File: config.mk
export PLATFORM = asap7
export DESIGN_NAME = alu_uart_sequencer
export DESIGN_NICKNAME = d
export VERILOG_FILES = /design/src/rtl/alu_uart_sequencer_pkg.sv /design/src/rtl/alu_uart_sequencer_seq_ack_timer.sv /design/src/rtl/alu_uart_sequencer.sv
export SDC_FILE = /design/constraint.sdc
export NUM_CORES = 1
export LEC_CHECK = 0
export BUFFER_PORTS_ARGS = -buffer_cell BUFx4_ASAP7_75t_R
export CAP_MARGIN = 20
export CELL_PAD_IN_SITES_DETAIL_PLACEMENT = 0
export CELL_PAD_IN_SITES_GLOBAL_PLACEMENT = 1
export CORE_UTILIZATION = 38
export CORNER = BC
export CTS_CLUSTER_DIAMETER = 8
export DETAILED_ROUTE_END_ITERATION = 6
export GPL_TIMING_DRIVEN = 0
export PLACE_DENSITY_LB_ADDON = 0.1
export SKIP_LAST_GASP = 1
export SLEW_MARGIN = 20
export SYNTH_ARGS = -nofsm -noshare
export SYNTH_HDL_FRONTEND = slang
export SYNTH_SLANG_ARGS = --single-unit
File: constraint.sdc
# times in ps, capacitances in fF
create_clock -name clock -period 230 [get_ports clock]
set_input_delay 46 -clock clock [delete_from_list [all_inputs] [get_ports clock]]
set_output_delay 46 -clock clock [all_outputs]
set_load 0.5 [all_outputs]
File: src/rtl/alu_uart_sequencer_pkg.sv
// Shared types and constants for the ALU/UART frame sequencer.
// Frame layout is SYNC, result[15:8], result[7:0]. The high byte is optional.
package alu_uart_sequencer_pkg;

  typedef enum logic [2:0] {
    ST_IDLE  = 3'd0,
    ST_EXEC  = 3'd1,
    ST_LOAD  = 3'd2,
    ST_START = 3'd3,
    ST_ACK   = 3'd4,
    ST_DRAIN = 3'd5
  } state_t;

  typedef logic [1:0] byte_idx_t;

  localparam byte_idx_t IDX_SYNC = 2'd0;
  localparam byte_idx_t IDX_HI   = 2'd1;
  localparam byte_idx_t IDX_LO   = 2'd2;

  localparam logic [7:0] DEFAULT_SYNC_BYTE = 8'hA5;

endpackage

File: src/rtl/alu_uart_sequencer_seq_ack_timer.sv
// Loadable 4-bit down-counter that bounds the wait for the UART busy acknowledge.
// With load_val = N, expired is raised on the N-th enabled cycle after the load.
module seq_ack_timer (
  input  logic       clock,
  input  logic       reset,
  input  logic       load,
  input  logic [3:0] load_val,
  input  logic       en,
  output logic       expired
);

  logic [3:0] cnt;

  always_ff @(posedge clock or posedge reset) begin
    if (reset)                  cnt <= 4'd0;
    else if (load)              cnt <= load_val;
    else if (en && cnt != 4'd0) cnt <= cnt - 4'd1;
  end

  assign expired = en && (cnt == 4'd1);

endmodule

File: src/rtl/alu_uart_sequencer.sv
// Takes one ALU request at a time and captures the 16-bit result.
// The result is then sent to UART_TX as a SYNC-framed byte stream.
module alu_uart_sequencer
  import alu_uart_sequencer_pkg::*;
#(
  parameter logic [7:0]  SYNC_BYTE   = DEFAULT_SYNC_BYTE,
  parameter bit          SEND_HIGH   = 1'b1,
  parameter int unsigned ACK_TIMEOUT = 15
) (
  input  logic        clock,
  input  logic        reset,
  input  logic        req_valid,
  output logic        req_ready,
  input  logic [7:0]  req_a,
  input  logic [7:0]  req_b,
  input  logic [2:0]  req_opcode,
  output logic [7:0]  alu_a,
  output logic [7:0]  alu_b,
  output logic [2:0]  alu_opcode,
  input  logic [15:0] alu_result,
  output logic        uart_start,
  output logic [7:0]  uart_data,
  input  logic        uart_busy,
  output logic        frame_done,
  output logic        frame_err,
  output logic [15:0] result_q,
  output logic [7:0]  frame_count
);

  state_t    state, state_nx;
  byte_idx_t byte_idx;
  logic      accept, tmr_load, tmr_expired;

  assign accept = req_valid && req_ready;

  seq_ack_timer u_ack_timer (
    .clock    (clock),
    .reset    (reset),
    .load     (tmr_load),
    .load_val (4'(ACK_TIMEOUT)),
    .en       (state == ST_ACK),
    .expired  (tmr_expired)
  );

  always_ff @(posedge clock or posedge reset) begin
    if (reset) state <= ST_IDLE;
    else       state <= state_nx;
  end

  always_comb begin
    state_nx   = state;
    uart_start = 1'b0;
    frame_done = 1'b0;
    frame_err  = 1'b0;
    tmr_load   = 1'b0;
    case (state)
      ST_IDLE:  if (accept) state_nx = ST_EXEC;
      ST_EXEC:  state_nx = ST_LOAD;
      ST_LOAD:  state_nx = ST_START;
      ST_START: begin
        uart_start = 1'b1;
        tmr_load   = 1'b1;
        state_nx   = ST_ACK;
      end
      // Busy seen on the final timer cycle still counts as an acknowledge.
      ST_ACK: begin
        if (uart_busy) state_nx = ST_DRAIN;
        else if (tmr_expired) begin
          frame_err = 1'b1;
          state_nx  = ST_IDLE;
        end
      end
      ST_DRAIN: begin
        if (!uart_busy) begin
          if (byte_idx == IDX_LO) begin
            frame_done = 1'b1;
            state_nx   = ST_IDLE;
          end else begin
            state_nx = ST_LOAD;
          end
        end
      end
      default: state_nx = ST_IDLE;
    endcase
  end

  // req_ready is registered so that it stays low out of reset until the first real IDLE cycle.
  always_ff @(posedge clock or posedge reset) begin
    if (reset) begin
      req_ready   <= 1'b0;
      alu_a       <= 8'd0;
      alu_b       <= 8'd0;
      alu_opcode  <= 3'd0;
      result_q    <= 16'd0;
      uart_data   <= 8'd0;
      byte_idx    <= IDX_SYNC;
      frame_count <= 8'd0;
    end else begin
      req_ready <= (state_nx == ST_IDLE);
      if (state == ST_IDLE && accept) begin
        alu_a      <= req_a;
        alu_b      <= req_b;
        alu_opcode <= req_opcode;
      end
      if (state == ST_EXEC) begin
        result_q <= alu_result;
        byte_idx <= IDX_SYNC;
      end
      if (state == ST_LOAD) begin
        case (byte_idx)
          IDX_SYNC: uart_data <= SYNC_BYTE;
          IDX_HI:   uart_data <= result_q[15:8];
          default:  uart_data <= result_q[7:0];
        endcase
      end
      if (state == ST_DRAIN && !uart_busy && byte_idx != IDX_LO)
        byte_idx <= (byte_idx == IDX_SYNC && !SEND_HIGH) ? IDX_LO : byte_idx + 2'd1;
      if (frame_done)
        frame_count <= frame_count + 8'd1;
    end
  end

endmodule

## After elaboration in Yosys (flattened, before gate mapping)

Index checks and enable logic that the tools add are counted.

- Add/subtract/negate cells: 3
- Equality and inequality tests: 9
- Mux-type cells: 18
- Reduce and logical (&&, ||, !) cells: 13

Operators with widths:

| operator | count |
|---|---|
| $pmux 3 s6 | 1 |
| $pmux 8 s2 | 1 |
| $mux 3 | 4 |
| $add 8x1->8 const B | 1 |
| $mux 4 | 2 |
| $mux 1 | 7 |
| $eq 3x2->1 const B | 2 |
| $eq 3x3->1 const B | 2 |
| $logic_and 1x1->1 | 6 |
| $logic_not 3->1 | 2 |
| $mux 2 | 3 |
| $eq 4x1->1 const B | 1 |
| $reduce_bool 2->1 | 2 |
| $reduce_bool 4->1 | 1 |
| $sub 4x1->4 const B | 1 |
| $eq 3x1->1 const B | 1 |
| $add 2x1->2 const B | 1 |
| $eq 2x1->1 const B | 1 |
| $eq 2x2->1 const B | 1 |
| $logic_not 2->1 | 1 |
| $ne 2x2->1 const B | 1 |
| $logic_not 1->1 | 1 |

- Register bits: 61
- Bits of input ports: 39
- Output and inout port bits: 55
- Logic and storage cells: 53

## Logic depth before layout (Yosys ltp)

Gate-level depths: netlist of run 1.

- Word-level depth: 6
- Depth in mapped cells: 7

## By module

Synthesis of run 1 repeated with hierarchy kept, for this count alone.

- Cells, all modules: 301
- Area, all modules: 44.061 um^2

By module, submodules not included:

| module | instances | cells each | area each (um^2) | seq. area each (um^2) |
|---|---|---|---|---|
| alu_uart_sequencer | 1 | 273 | 40.153 | 21.608 |
| seq_ack_timer | 1 | 28 | 3.907 | 1.516 |

## Worst setup path after synthesis of run 1

No wires, ideal clock.

- Kind: register -> register
- Start point: register state[1]
- End point: register alu_b[3]
- Arrival: 158.4 ps
- Data required time: 215.3 ps
- Slack: 56.9 ps
- Cell stages (with the launch flop): 8
- Path buffers: 3
- Period minus slack after synthesis: 173.1 ps
- Path through: DFFASRHQNx1 > BUFx6f > NAND2x2 > OR4x1 > BUFx6f > BUFx12f > NAND2x1 > OA21x2

- Cells in the longest elaborated chain, start to end: 2

Ends and longest elaborated chain:

| what | line | text |
|---|---|---|
| start: declaration | alu_uart_sequencer.sv:30 | `state_t state, state_nx;` |
| start signal: assignment | alu_uart_sequencer.sv:47 | `else state <= state_nx;` |
| $logic_not 3->1 | alu_uart_sequencer.sv:100 | `if (state == ST_IDLE && accept) begin` |
| $logic_and 1x1->1 | alu_uart_sequencer.sv:100 |  |
| end signal: assignment | alu_uart_sequencer.sv:102 | `alu_b <= req_b;` |
| end: declaration | alu_uart_sequencer.sv:18 | `output logic [7:0] alu_b,` |

Every way passes these cells.
A chain may end at the register's enable or synchronous reset.

## Worst setup path after layout of run 1

- Start point: register state[2]
- End point: output frame_done

- Cells in the longest elaborated chain, start to end: 2

Ends and longest elaborated chain:

| what | line | text |
|---|---|---|
| $eq 3x3->1 | alu_uart_sequencer.sv:56 | `case (state)` |
| $mux 1 | alu_uart_sequencer.sv:56 |  |
| end: declaration | alu_uart_sequencer.sv:24 | `output logic frame_done,` |

Every way passes these cells.

==> results of run 1 <==
==> kinds of logic (layout without fill, tap and decap cells) <==
family	Yosys count	count (layout)	synth area share
XOR/XNOR	7	7	0.02663
AND/OR/NAND/NOR	80	80	0.1699
buffers and inverters	84	197	0.1089
flip-flops	61	61	0.5345
AO/OA/AOI/OAI	65	65	0.1591
other	1	61	0.001011
==> worst max-delay path: stages (launching register included) <==
cell and delay [ps]:
DFFASRHQNx1_ASAP7_75t_R 49, BUFx6f_ASAP7_75t_R 17, OR4x1_ASAP7_75t_R 34, NOR2x2_ASAP7_75t_R 11, BUFx4_ASAP7_75t_R 19
==> cell usage after synthesis <==
cell type	n	area (sq um)
OA211x2_ASAP7_75t_R	12	1.400
OR5x1_ASAP7_75t_R	3	0.3499
OAI22x1_ASAP7_75t_R	1	0.1458
TIEHIx1_ASAP7_75t_R	1	0.04374
BUFx12f_ASAP7_75t_R	1	0.2624
BUFx2_ASAP7_75t_R	8	0.5832
OA21x2_ASAP7_75t_R	36	3.674
AOI211x1_ASAP7_75t_R	1	0.1750
BUFx6f_ASAP7_75t_R	3	0.4374
NOR3x1_ASAP7_75t_R	1	0.1604
AND3x1_ASAP7_75t_R	6	0.5249
XNOR2x2_ASAP7_75t_R	5	0.8019
DFFASRHQNx1_ASAP7_75t_R	61	23.12
INVx4_ASAP7_75t_R	1	0.08748
NAND2x2_ASAP7_75t_R	1	0.1458
OR4x1_ASAP7_75t_R	6	0.6124
NAND2x1_ASAP7_75t_R	37	3.237
AOI21x1_ASAP7_75t_R	5	0.5832
OR3x1_ASAP7_75t_R	16	1.400
AO21x1_ASAP7_75t_R	9	0.7873
OAI21x1_ASAP7_75t_R	1	0.1166
INVx1_ASAP7_75t_R	65	2.843
AND4x1_ASAP7_75t_R	3	0.3062
INVx2_ASAP7_75t_R	1	0.05832
XNOR2x1_ASAP7_75t_R	2	0.3499
AND2x2_ASAP7_75t_R	2	0.1750
BUFx3_ASAP7_75t_R	5	0.4374
NOR2x1_ASAP7_75t_R	5	0.4374
==> metrics by stage <==
stage	power, uW	instances	utilization
3_3_place_gp	1843	529	0.5146
4_1_cts	2184	551	0.5376
3_5_place_dp	1851	530	0.5176
2_1_floorplan	1479	358	-
5_1_grt	2250	549	0.5369
6_report	2165	549	0.5369
==> layout make-up <==
| cell class | count | share of cell area |
|---|---|---|
| well taps | 78 | 0.03782 |
| repair buffers | 99 | 0.1704 |
| plain buffers | 15 | 0.02691 |
| multi-input cells | 152 | 0.2570 |
| flip-flops and latches | 61 | 0.3845 |
| clock buffers | 13 | 0.02521 |
| clock inverters | 3 | 0.003636 |
| inverters | 67 | 0.05018 |
| tie cells | 61 | 0.04436 |
==> repair_timing <==
item                                    in CTS  in global routing
resized for setup                            1                  3
endpoints found under the setup margin       1                  3
setup buffers                                5                  0
gates cloned                                 0                  0
==> metal layers <==
metal,share of wire,global-route usage
M4,0.085,0.02847
M5,0.045,0.03295
M2,0.39,0.1486
M3,0.48,0.1373
M6,0,0
M7,0,0
==> path summary, 6_finish.rpt <==
path                               startpoint              to  slack, ps  depth (start not counted)
min in group asynchronous               reset  frame_count[7]         27                          2
worst max-delay path                 state[2]      frame_done          8                          4
max in group asynchronous               reset    uart_data[6]        141                          3
worst min register to register   uart_data[3]    uart_data[3]         39                          1
worst max register to register       state[1]   alu_opcode[0]         13                          9
worst min-delay path            alu_result[4]     result_q[4]         19                          2
==> sequential cells by signal (all words and copies together), names as in the netlist <==
name,count
result_q,16
alu_a,8
alu_b,8
frame_count,8
uart_data,8
u_ack_timer.cnt,4
alu_opcode,3
state,3
byte_idx,2
req_ready,1
==> power by group through the flow <==
stage | registers (uW) | clock network [uW] | logic (uW)
after detailed placement | 811 | 0 | 1040
after global placement | 813 | 0 | 1030
final | 801 | 309 | 1050
after global routing | 814 | 329 | 1110
after CTS | 802 | 316 | 1070
after floorplan | 798 | 0 | 680
==> results.txt, run 1 <==
----------------------------------------------------
[Status]
  Status ... complete, no violations

[Power]
  Power density over the cells ... 36000 mW/mm^2
  Clk pwr share ... 0.143
  Proportion of power drawn by combinational gates ... 0.487
  Design internal power ... 1472 uW
  Switching part of the total ... 0.3199
  Highest ir drop seen on vdd ... 11.08 mV
  Sequential group share of total power ... 0.370
  Switching Power ... 692.5 uW
  Leakage ... 0.03215 uW

[Finish]
  Count of filler cells inserted in the layout ... 650
  Total inserted antenna cells ... 0
  Most common library cell in the layout ignoring fill and taps ... BUFx4_ASAP7_75t_R
  Area occupied by multi-input gates ... 15.45 sq um
  Syn-to-layout area delta ... 39.03%
  Commonest cells after routing, fill and taps aside ... BUFx4_ASAP7_75t_R (102), INVx1_ASAP7_75t_R (63), DFFASRHQNx1_ASAP7_75t_R (61), TIEHIx1_ASAP7_75t_R (61), NAND2x1_ASAP7_75t_R (37)
  Final layout net count ... 505
  Footprint of the flip-flops and latches ... around 23 sq um
  Fraction of final layout cells with drive strength greater than 1 ... 0.4076
  Total non-filler cell area in the finished layout ... 60.14 sq um

[Detailed routing]
  Post-route antenna net violation count ... 0
  Detailed-route via count ... roughly 3100
  Post-detailed-routing wire length ... 905 microns
  Detail-routed via count per cell ... around 5.7
  DR iter-0 viols ... 56
  M2 Routed Length ... between 300 and 400 microns
  Wire length on M3 ... 433 microns
  Wire length per cell after detailed routing ... 1.648 microns
  Total iterations of the first detailed-routing run ... 3
  Post-route DRC ... 0
  M4 routed wirelength ... 77 microns

[Hold path]
  Classification of the worst-slack hold path ... in -> reg

[Worst setup path]
  CP Max Fanout ... 2
  Type of destination of the critical path ... output pin
  Startpoint Class ... register
  Arrival time worst endpoint ... 176 ps
  Data required time at the worst endpoint ... 184 ps
  Critical path class ... reg -> out

[Clock network]
  Clk Latency, worst-skew pair ... 45 ps
  Total clock buffers created by CTS ... 9
  H-Tree Depth ... 3
  Count of hold buffers inserted by post-cts repair ... 0
  Number of buffers on the longest clock path ... 2
  Sinks on the clock net ... 61
  TritonCTS clock tree ... built
  Cell at the root of the clock tree ... BUFx4_ASAP7_75t_R
  Register clock-pin slew on the reported worst setup and hold paths ... between 15 and 20 ps

[Global route]
  Maximum number of pins on one net before global-route repair ... 34
  Number of global-route vias before repair ... 3068
  GRT overflow ... 0
  Total routing usage reported by global routing ... 0.07033
  Global-route wire length before repair ... 1440 microns

[STA]
  FMAX ... around 4500 MHz
  Post-route worst hold slack ... 18.54 ps
  RSZ-0062 raised after global routing ... false
  Normalized max-slew margin ... 0.6631
  Number of setup violations in the final report ... 0
  Number of pins with negative max-slew slack in the final report ... 0
  Worst clock skew on the final layout ... 2.595 ps
  Clock period minus final worst setup slack ... 222.2 ps
  Setup ws final ... ~7.8 ps
  TNS Setup ... 0 ps
  Period Utilization, post-route ... 0.9662
  Actual slew at the worst max-slew pin ... roughly 110 ps
  Hold violation count in the final report ... 0

[Flow run]
  Total of max-cap violations ... 0

[Place]
  Number of buffer cells added on primary ports ... 93
  Final GP Congestion ... 0.5212
  Pre-CTS setup slack ... 37.13 ps
  Detailed-placement wirelength estimate ... 652 microns
  Cell area after placement ... 57.98 sq um

[Synth]
  Post-synthesis sequential area ratio ... 0.5345
  Synthesized instance count ... 298
  Unique masters post-synth ... 28
  Mean Syn Cell Area ... 0.1452 sq um
  Post-synthesis register bit count ... 61
  Number of warnings issued by yosys ... 1
  Post-synthesis instance area ... 43.26 sq um

[Floorplan]
  Initial core utilization ... 0.3862
  Core area ... ~110 sq um
  Die Ht ... 12.67 microns
  Die Wd ... 12.67 microns
  Std-Cell Rows ... 39
  Top Ports ... 94
  Area of the die ... 160.5 sq um

----------------------------------------------------
(Power assumes the default switching activity.)
==> run 2: changes to the inputs <==
- PLACE_DENSITY: not set -> 0.81
- PLACE_DENSITY_LB_ADDON: 0.1 -> not set
==> run 2 against run 1 <==
  * Global-route usage down 0.17 points
  * Power up 0.33%
  * Combinational power about the same
  * Critical endpoint is now frame_err
  * Largest power group unchanged
==> results.txt, run 2 (synthesized netlist as in run 1, its figures left out) <==
----------------------------------------------------
[Finish]
  Final layout net count ... 503
  Fraction of final layout cells with drive strength greater than 1 ... 0.4030
  Total inserted antenna cells ... 0
  Total non-filler cell area in the finished layout ... 60.10 sq um
  Syn-to-layout area delta ... 38.93%
  Most flop-heavy register ... result_q
  Max FFs per register ... 16
  Most common library cell in the layout ignoring fill and taps ... BUFx4_ASAP7_75t_R
  Commonest cells after routing, fill and taps aside ... BUFx4_ASAP7_75t_R (102), INVx1_ASAP7_75t_R (64), DFFASRHQNx1_ASAP7_75t_R (61), TIEHIx1_ASAP7_75t_R (61), NAND2x1_ASAP7_75t_R (37)

[Floorplan]
  Initial core utilization ... 0.3862
  Area of the die ... approximately 160 sq um
  Top Ports ... 94
  Std-Cell Rows ... 39
  Die Wd ... 12.67 microns
  Die Ht ... 12.67 microns
  Core area ... 112.0 sq um

[Worst setup path]
  Depth of the worst register-to-register path ... 8
  Data required time at the worst endpoint ... 184 ps
  Register-to-register path setup slack ... 33 ps
  Critical path class ... reg -> out
  Arrival time worst endpoint ... 177 ps
  Most frequent cell on the critical path ... BUFx6f_ASAP7_75t_R
  RR Startpoint ... state[1]
  Worst flop-to-flop path endpoint ... alu_b[3]
  Startpoint Class ... register
  CP Max Fanout ... 8
  Buf+Inv Stages, Crit Path ... 3
  Type of destination of the critical path ... output pin
  Master of the slowest instance on the critical path ... DFFASRHQNx1_ASAP7_75t_R
  Crit-path cells ... BUFx6f -> BUFx6f -> AND4x1 -> AND3x1 -> BUFx4
  Crit-path leading delay family ... buffers and inverters
  Slowest stage delay, CP ... 43 ps

[Hold path]
  Classification of the worst-slack hold path ... in -> reg
  Worst Min Path Start ... alu_result[9]
  WHS Path Cells ... 2
  Worst-case hold path end point ... result_q[9]

[Detailed routing]
  Post-route DRC ... 0
  Detailed-route via count ... 3148
  Total iterations of the first detailed-routing run ... 3
  Wire length on M3 ... 389 microns
  Wire length per cell after detailed routing ... 1.616 microns
  Post-route antenna net violation count ... 0
  M2 Routed Length ... between 300 and 400 microns
  M4 routed wirelength ... 93 microns
  Post-detailed-routing wire length ... a little under 900 microns
  Detail-routed via count per cell ... around 5.8
  DR iter-0 viols ... 68

[Global route]
  Global-route wire length before repair ... 1414 microns
  GRT overflow ... 0
  Maximum number of pins on one net before global-route repair ... 35
  Total routing usage reported by global routing ... 0.06868
  Number of global-route vias before repair ... 2856

[Place]
  Cell area after placement ... a little under 60 sq um
  Final GP Congestion ... 0.5401
  Number of buffer cells added on primary ports ... 93
  Detailed-placement wirelength estimate ... 652 microns

[Clock network]
  Clk Latency, worst-skew pair ... roughly 46 ps
  H-Tree Depth ... 3
  Number of buffers on the longest clock path ... 2
  Cell at the root of the clock tree ... BUFx4_ASAP7_75t_R
  Total clock buffers created by CTS ... 9
  Count of hold buffers inserted by post-cts repair ... 0
  Register clock-pin slew on the reported worst setup and hold paths ... 15 ps
  Sinks on the clock net ... 61
  TritonCTS clock tree ... built

[Power]
  Highest ir drop seen on vdd ... 10.13 mV
  Power density over the cells ... 36140 mW/mm^2
  Leakage ... 0.03215 uW

[STA]
  Hold violation count in the final report ... 0
  Clock period minus final worst setup slack ... 223.4 ps
  Worst clock skew on the final layout ... approximately 2.7 ps
  Period Utilization, post-route ... 0.9714
  RSZ-0062 raised after global routing ... true
  Number of pins with negative max-slew slack in the final report ... 0
  Number of setup violations in the final report ... 0
  Normalized max-slew margin ... 0.6782
  Actual slew at the worst max-slew pin ... 103.0 ps
  Post-route worst hold slack ... about 19 ps
  FMAX ... ~4500 MHz

[Status]
  Status ... complete, no violations

[Flow run]
  Total of max-cap violations ... 0

----------------------------------------------------
==> run 2: cell types whose count changed in the layout (fill, tap and decap cells not counted) <==
cell | previous run | this run
BUFx12_ASAP7_75t_R | 0 | 1
BUFx2_ASAP7_75t_R | 8 | 9
BUFx3_ASAP7_75t_R | 8 | 5
BUFx6f_ASAP7_75t_R | 4 | 5
BUFx8_ASAP7_75t_R | 3 | 2
INVx1_ASAP7_75t_R | 63 | 64
INVx2_ASAP7_75t_R | 3 | 2
INVx3_ASAP7_75t_R | 3 | 1
INVx5_ASAP7_75t_R | 0 | 1
==> run 2: worst reg2reg max path, stage delays in order (launching register included) <==
cell and delay (ps):
DFFASRHQNx1_ASAP7_75t_R 43, BUFx6f_ASAP7_75t_R 16, BUFx6f_ASAP7_75t_R 15, NAND2x2_ASAP7_75t_R 10, OR4x1_ASAP7_75t_R 34, BUFx6f_ASAP7_75t_R 21
BUFx12f_ASAP7_75t_R 17, NAND2x1_ASAP7_75t_R 10, OA21x2_ASAP7_75t_R 17
==> run 2: power by group <==
| group | internal (uW) | switching, uW |
|---|---|---|
| Clock | 178 | 146 |
| Combinational | 640 | 407 |
| Sequential | 665 | 136 |
==> run 2: routing by layer <==
metal,part of all wire,up-vias,track usage
M7,0,-,0
M6,0,0,0
M5,0.038,0,0.02915
M4,0.11,39,0.03018
M3,0.44,193,0.1186
M2,0.41,1707,0.1649
M1,-,1209,-
==> run 2: through the flow <==
| stage | total power (uW) | setup TNS (ps) | utilization | setup WS (ps) | std cells |
|---|---|---|---|---|---|
| detailed placement | 1848 | 0 | 0.5176 | 38.46 | 530 |
| global placement | 1841 | 0 | 0.5146 | 27.97 | 529 |
| finish | 2172 | 0 | 0.5365 | 6.589 | 547 |
| CTS | 2186 | -2.179 | 0.5368 | -1.429 | 549 |
| floorplan | 1479 | 0 | - | 56.92 | 358 |
| global route | 2252 | -1.302 | 0.5365 | -1.302 | 547 |
==> run 2: timing repair <==
item                                    4_1_cts  5_1_grt
endpoints found under the setup margin        1        3
resized for setup                             1        4
setup buffers                                 3        0
endpoints found under the hold margin         0        0
cloned                                        0        0
==> run 2: how the worst max path moves through the flow <==
stage / cells past startpoint / slack (ps) / start / to
6_report: 5 / 7 / state[1] / frame_err
5_1_grt: 5 / -1 / state[1] / frame_err
4_1_cts: 5 / -1 / state[1] / frame_err
3_5_place_dp: 5 / 38 / uart_busy / frame_done
3_3_place_gp: 2 / 28 / reset / result_q[3]
2_1_floorplan: 7 / 57 / state[1] / alu_b[3]
==> run 2: layout make-up <==
cell class                 count  area, sq um
fill                         644        51.92
sequential                    61        23.12
multi-input combinational    152        15.45
timing repair buffer          97        10.13
inverter                      67        3.003
tie                           61        2.668
tap                           78        2.274
clock buffer                  14        1.648
buffer                        15        1.618
clock inverter                 2       0.1750
==> run 3: changes to the inputs <==
- PLACE_DENSITY: 0.81 -> 0.84
- clock period: 230 -> 190 ps (I/O delays scaled with it)
==> run 3 against run 2 <==
  * Register-to-register slack lost 51 ps
  * Via count grew 2.1%
  * Largest cell class unchanged
  * Cell count grew 2.0%
  * Highest routed layer unchanged
  * Clock power grew 22%
  * The run now ends with negative setup slack unresolved
  * Critical path depth is the same
  * Largest power group unchanged
==> results.txt, run 3 (synthesized netlist as in run 1, its figures left out) <==
----------------------------------------------------
[STA]
  Clock period minus final worst setup slack ... 208.2 ps
  Worst clock skew on the final layout ... 2.597 ps
  RSZ-0062 raised after global routing ... true
  Number of setup violations in the final report ... 22
  Setup ws final ... -18.17 ps
  Period Utilization, post-route ... 1.096
  Normalized max-slew margin ... 0.7853
  Number of pins with negative max-slew slack in the final report ... 0
  Actual slew at the worst max-slew pin ... 68.69 ps
  Hold violation count in the final report ... 0
  FMAX ... 4804 MHz

[Clock network]
  Register clock-pin slew on the reported worst setup and hold paths ... roughly 17 ps
  Total clock buffers created by CTS ... 9
  H-Tree Depth ... 3
  Count of hold buffers inserted by post-cts repair ... 0
  TritonCTS clock tree ... built
  Cell at the root of the clock tree ... BUFx4_ASAP7_75t_R
  Sinks on the clock net ... 61
  Clk Latency, worst-skew pair ... ~45 ps
  Number of buffers on the longest clock path ... 2

[Power]
  Highest ir drop seen on vdd ... 15.30 mV
  Clk pwr share ... 0.144
  Design internal power ... 1875 uW
  Switching part of the total ... 0.3173
  Power density over the cells ... 43910 mW/mm^2
  Proportion of power drawn by combinational gates ... 0.499
  Switching Power ... just under 900 uW
  Sequential group share of total power ... 0.356
  Leakage ... 0.03562 uW

[Finish]
  Commonest cells after routing, fill and taps aside ... BUFx4_ASAP7_75t_R (100), INVx1_ASAP7_75t_R (63), DFFASRHQNx1_ASAP7_75t_R (61), TIEHIx1_ASAP7_75t_R (61), OA21x2_ASAP7_75t_R (36)
  Max FFs per register ... 16
  Most common library cell in the layout ignoring fill and taps ... BUFx4_ASAP7_75t_R
  Total non-filler cell area in the finished layout ... 62.55 sq um
  Syn-to-layout area delta ... 44.59%
  Most flop-heavy register ... result_q
  Final layout net count ... slightly above 500
  Total inserted antenna cells ... 0
  Final core occ ... 0.5584
  Fraction of final layout cells with drive strength greater than 1 ... 0.4354

[Global route]
  M2 usage ... 0.1675
  GRT overflow ... 0
  Maximum number of pins on one net before global-route repair ... 27
  Global route hottest layer ... M2
  Total routing usage reported by global routing ... 0.07106
  M3 Track Usage GR ... 0.1283
  M4 GRT Util ... 0.03509
  Number of global-route vias before repair ... approximately 3000
  Global-route wire length before repair ... 1492 microns

[Flow run]
  Total of max-cap violations ... 0

[Worst setup path]
  Type of destination of the critical path ... output pin
  CP Max Fanout ... 2
  Arrival time worst endpoint ... 170 ps
  Startpoint Class ... register
  Data required time at the worst endpoint ... between 150 and 200 ps
  Critical path class ... reg -> out

[Detailed routing]
  DR iter-0 viols ... 77
  Post-route antenna net violation count ... 0
  Post-detailed-routing wire length ... 914 microns
  Wire length per cell after detailed routing ... 1.638 microns
  Detail-routed via count per cell ... just under 6
  Post-route DRC ... 0
  Total iterations of the first detailed-routing run ... 4
  Detailed-route via count ... 3215

[Hold path]
  Classification of the worst-slack hold path ... in -> reg

[Floorplan]
  Initial core utilization ... 0.3862
  Die Wd ... 12.67 microns
  Core area ... 112.0 sq um
  Area of the die ... between 150 and 200 sq um
  Std-Cell Rows ... 39
  Top Ports ... 94
  Die Ht ... 12.67 microns

[Status]
  Failing checks ... negative setup slack
  Status ... finished with violations

[Place]
  Cell area after placement ... 58.25 sq um
  Number of buffer cells added on primary ports ... 93
  Detailed-placement wirelength estimate ... slightly below 700 microns
  Final GP Congestion ... 0.5451

----------------------------------------------------
==> run 3: changes by cell type in the layout (fill, tap and decap cells not counted), sizes merged <==
cell	delta
BUF	+11
==> run 3: timing repair <==
action	4_1_cts	5_1_grt
cloned	0	1
setup buffers	8	5
gates resized for setup	11	21
hold endpoints to repair	0	0
endpoints found under the setup margin	3	31
pin swaps	2	2
==> run 3: layout make-up <==
cell class	count	area (sq um)
fill	607	49.47
tap	78	2.274
tie	61	2.668
sequential	61	23.12
inverter	67	3.018
clock buffer	13	1.633
timing repair buffer	109	11.82
buffer	15	1.852
multi-input combinational	152	15.98
clock inverter	2	0.1750
==> run 3: worst paths after layout <==
kind | from | to | slack [ps] | depth (start not counted)
min | req_a[4] | alu_a[4] | 10 | 2
min in group asynchronous | reset | alu_a[3] | 10 | 2
max in group asynchronous | reset | result_q[15] | 129 | 3
min reg2reg | uart_data[1] | uart_data[1] | 40 | 1
max reg2reg | state[1] | alu_b[4] | -18 | 9
max | state[1] | frame_err | -18 | 5
==> run 3: per-stage QoR <==
step / power, uW / hold WS (ps) / setup WS [ps] / TNS (ps) / std cells
floorplan: 1790 / 38.04 / 16.92 / 0 / 358
global placement: 2229 / 39.24 / -3.752 / -74.75 / 529
detailed placement: 2243 / 39.80 / 6.447 / 0 / 531
CTS: 2694 / 9.970 / -23.47 / -232.8 / 553
global route: 2849 / 7.957 / -23.92 / -473.5 / 558
finish: 2746 / 9.990 / -18.17 / -347.7 / 558
==> run 3: critical path, stage by stage, from the launching register on <==
cell,delay (ps)
DFFASRHQNx1_ASAP7_75t_R,43
BUFx6f_ASAP7_75t_R,16
BUFx12f_ASAP7_75t_R,12
AND4x1_ASAP7_75t_R,21
AND3x1_ASAP7_75t_R,20
BUFx4f_ASAP7_75t_R,13
==> run 3: metal layers <==
metal,part of all wire,wire [microns],vias to the layer above
M1,-,-,1232
M2,0.41,376,1745
M3,0.45,414,199
M4,0.11,97,39
M5,0.028,26,0
M6,0,0,0
M7,0,0,-
==> run 3: power by group through the flow <==
stage	clock network, uW	registers (uW)	logic [uW]
finish	396	979	1370
global route	417	994	1440
CTS	401	973	1320
detailed placement	0	983	1260
global placement	0	983	1250
floorplan	0	966	824
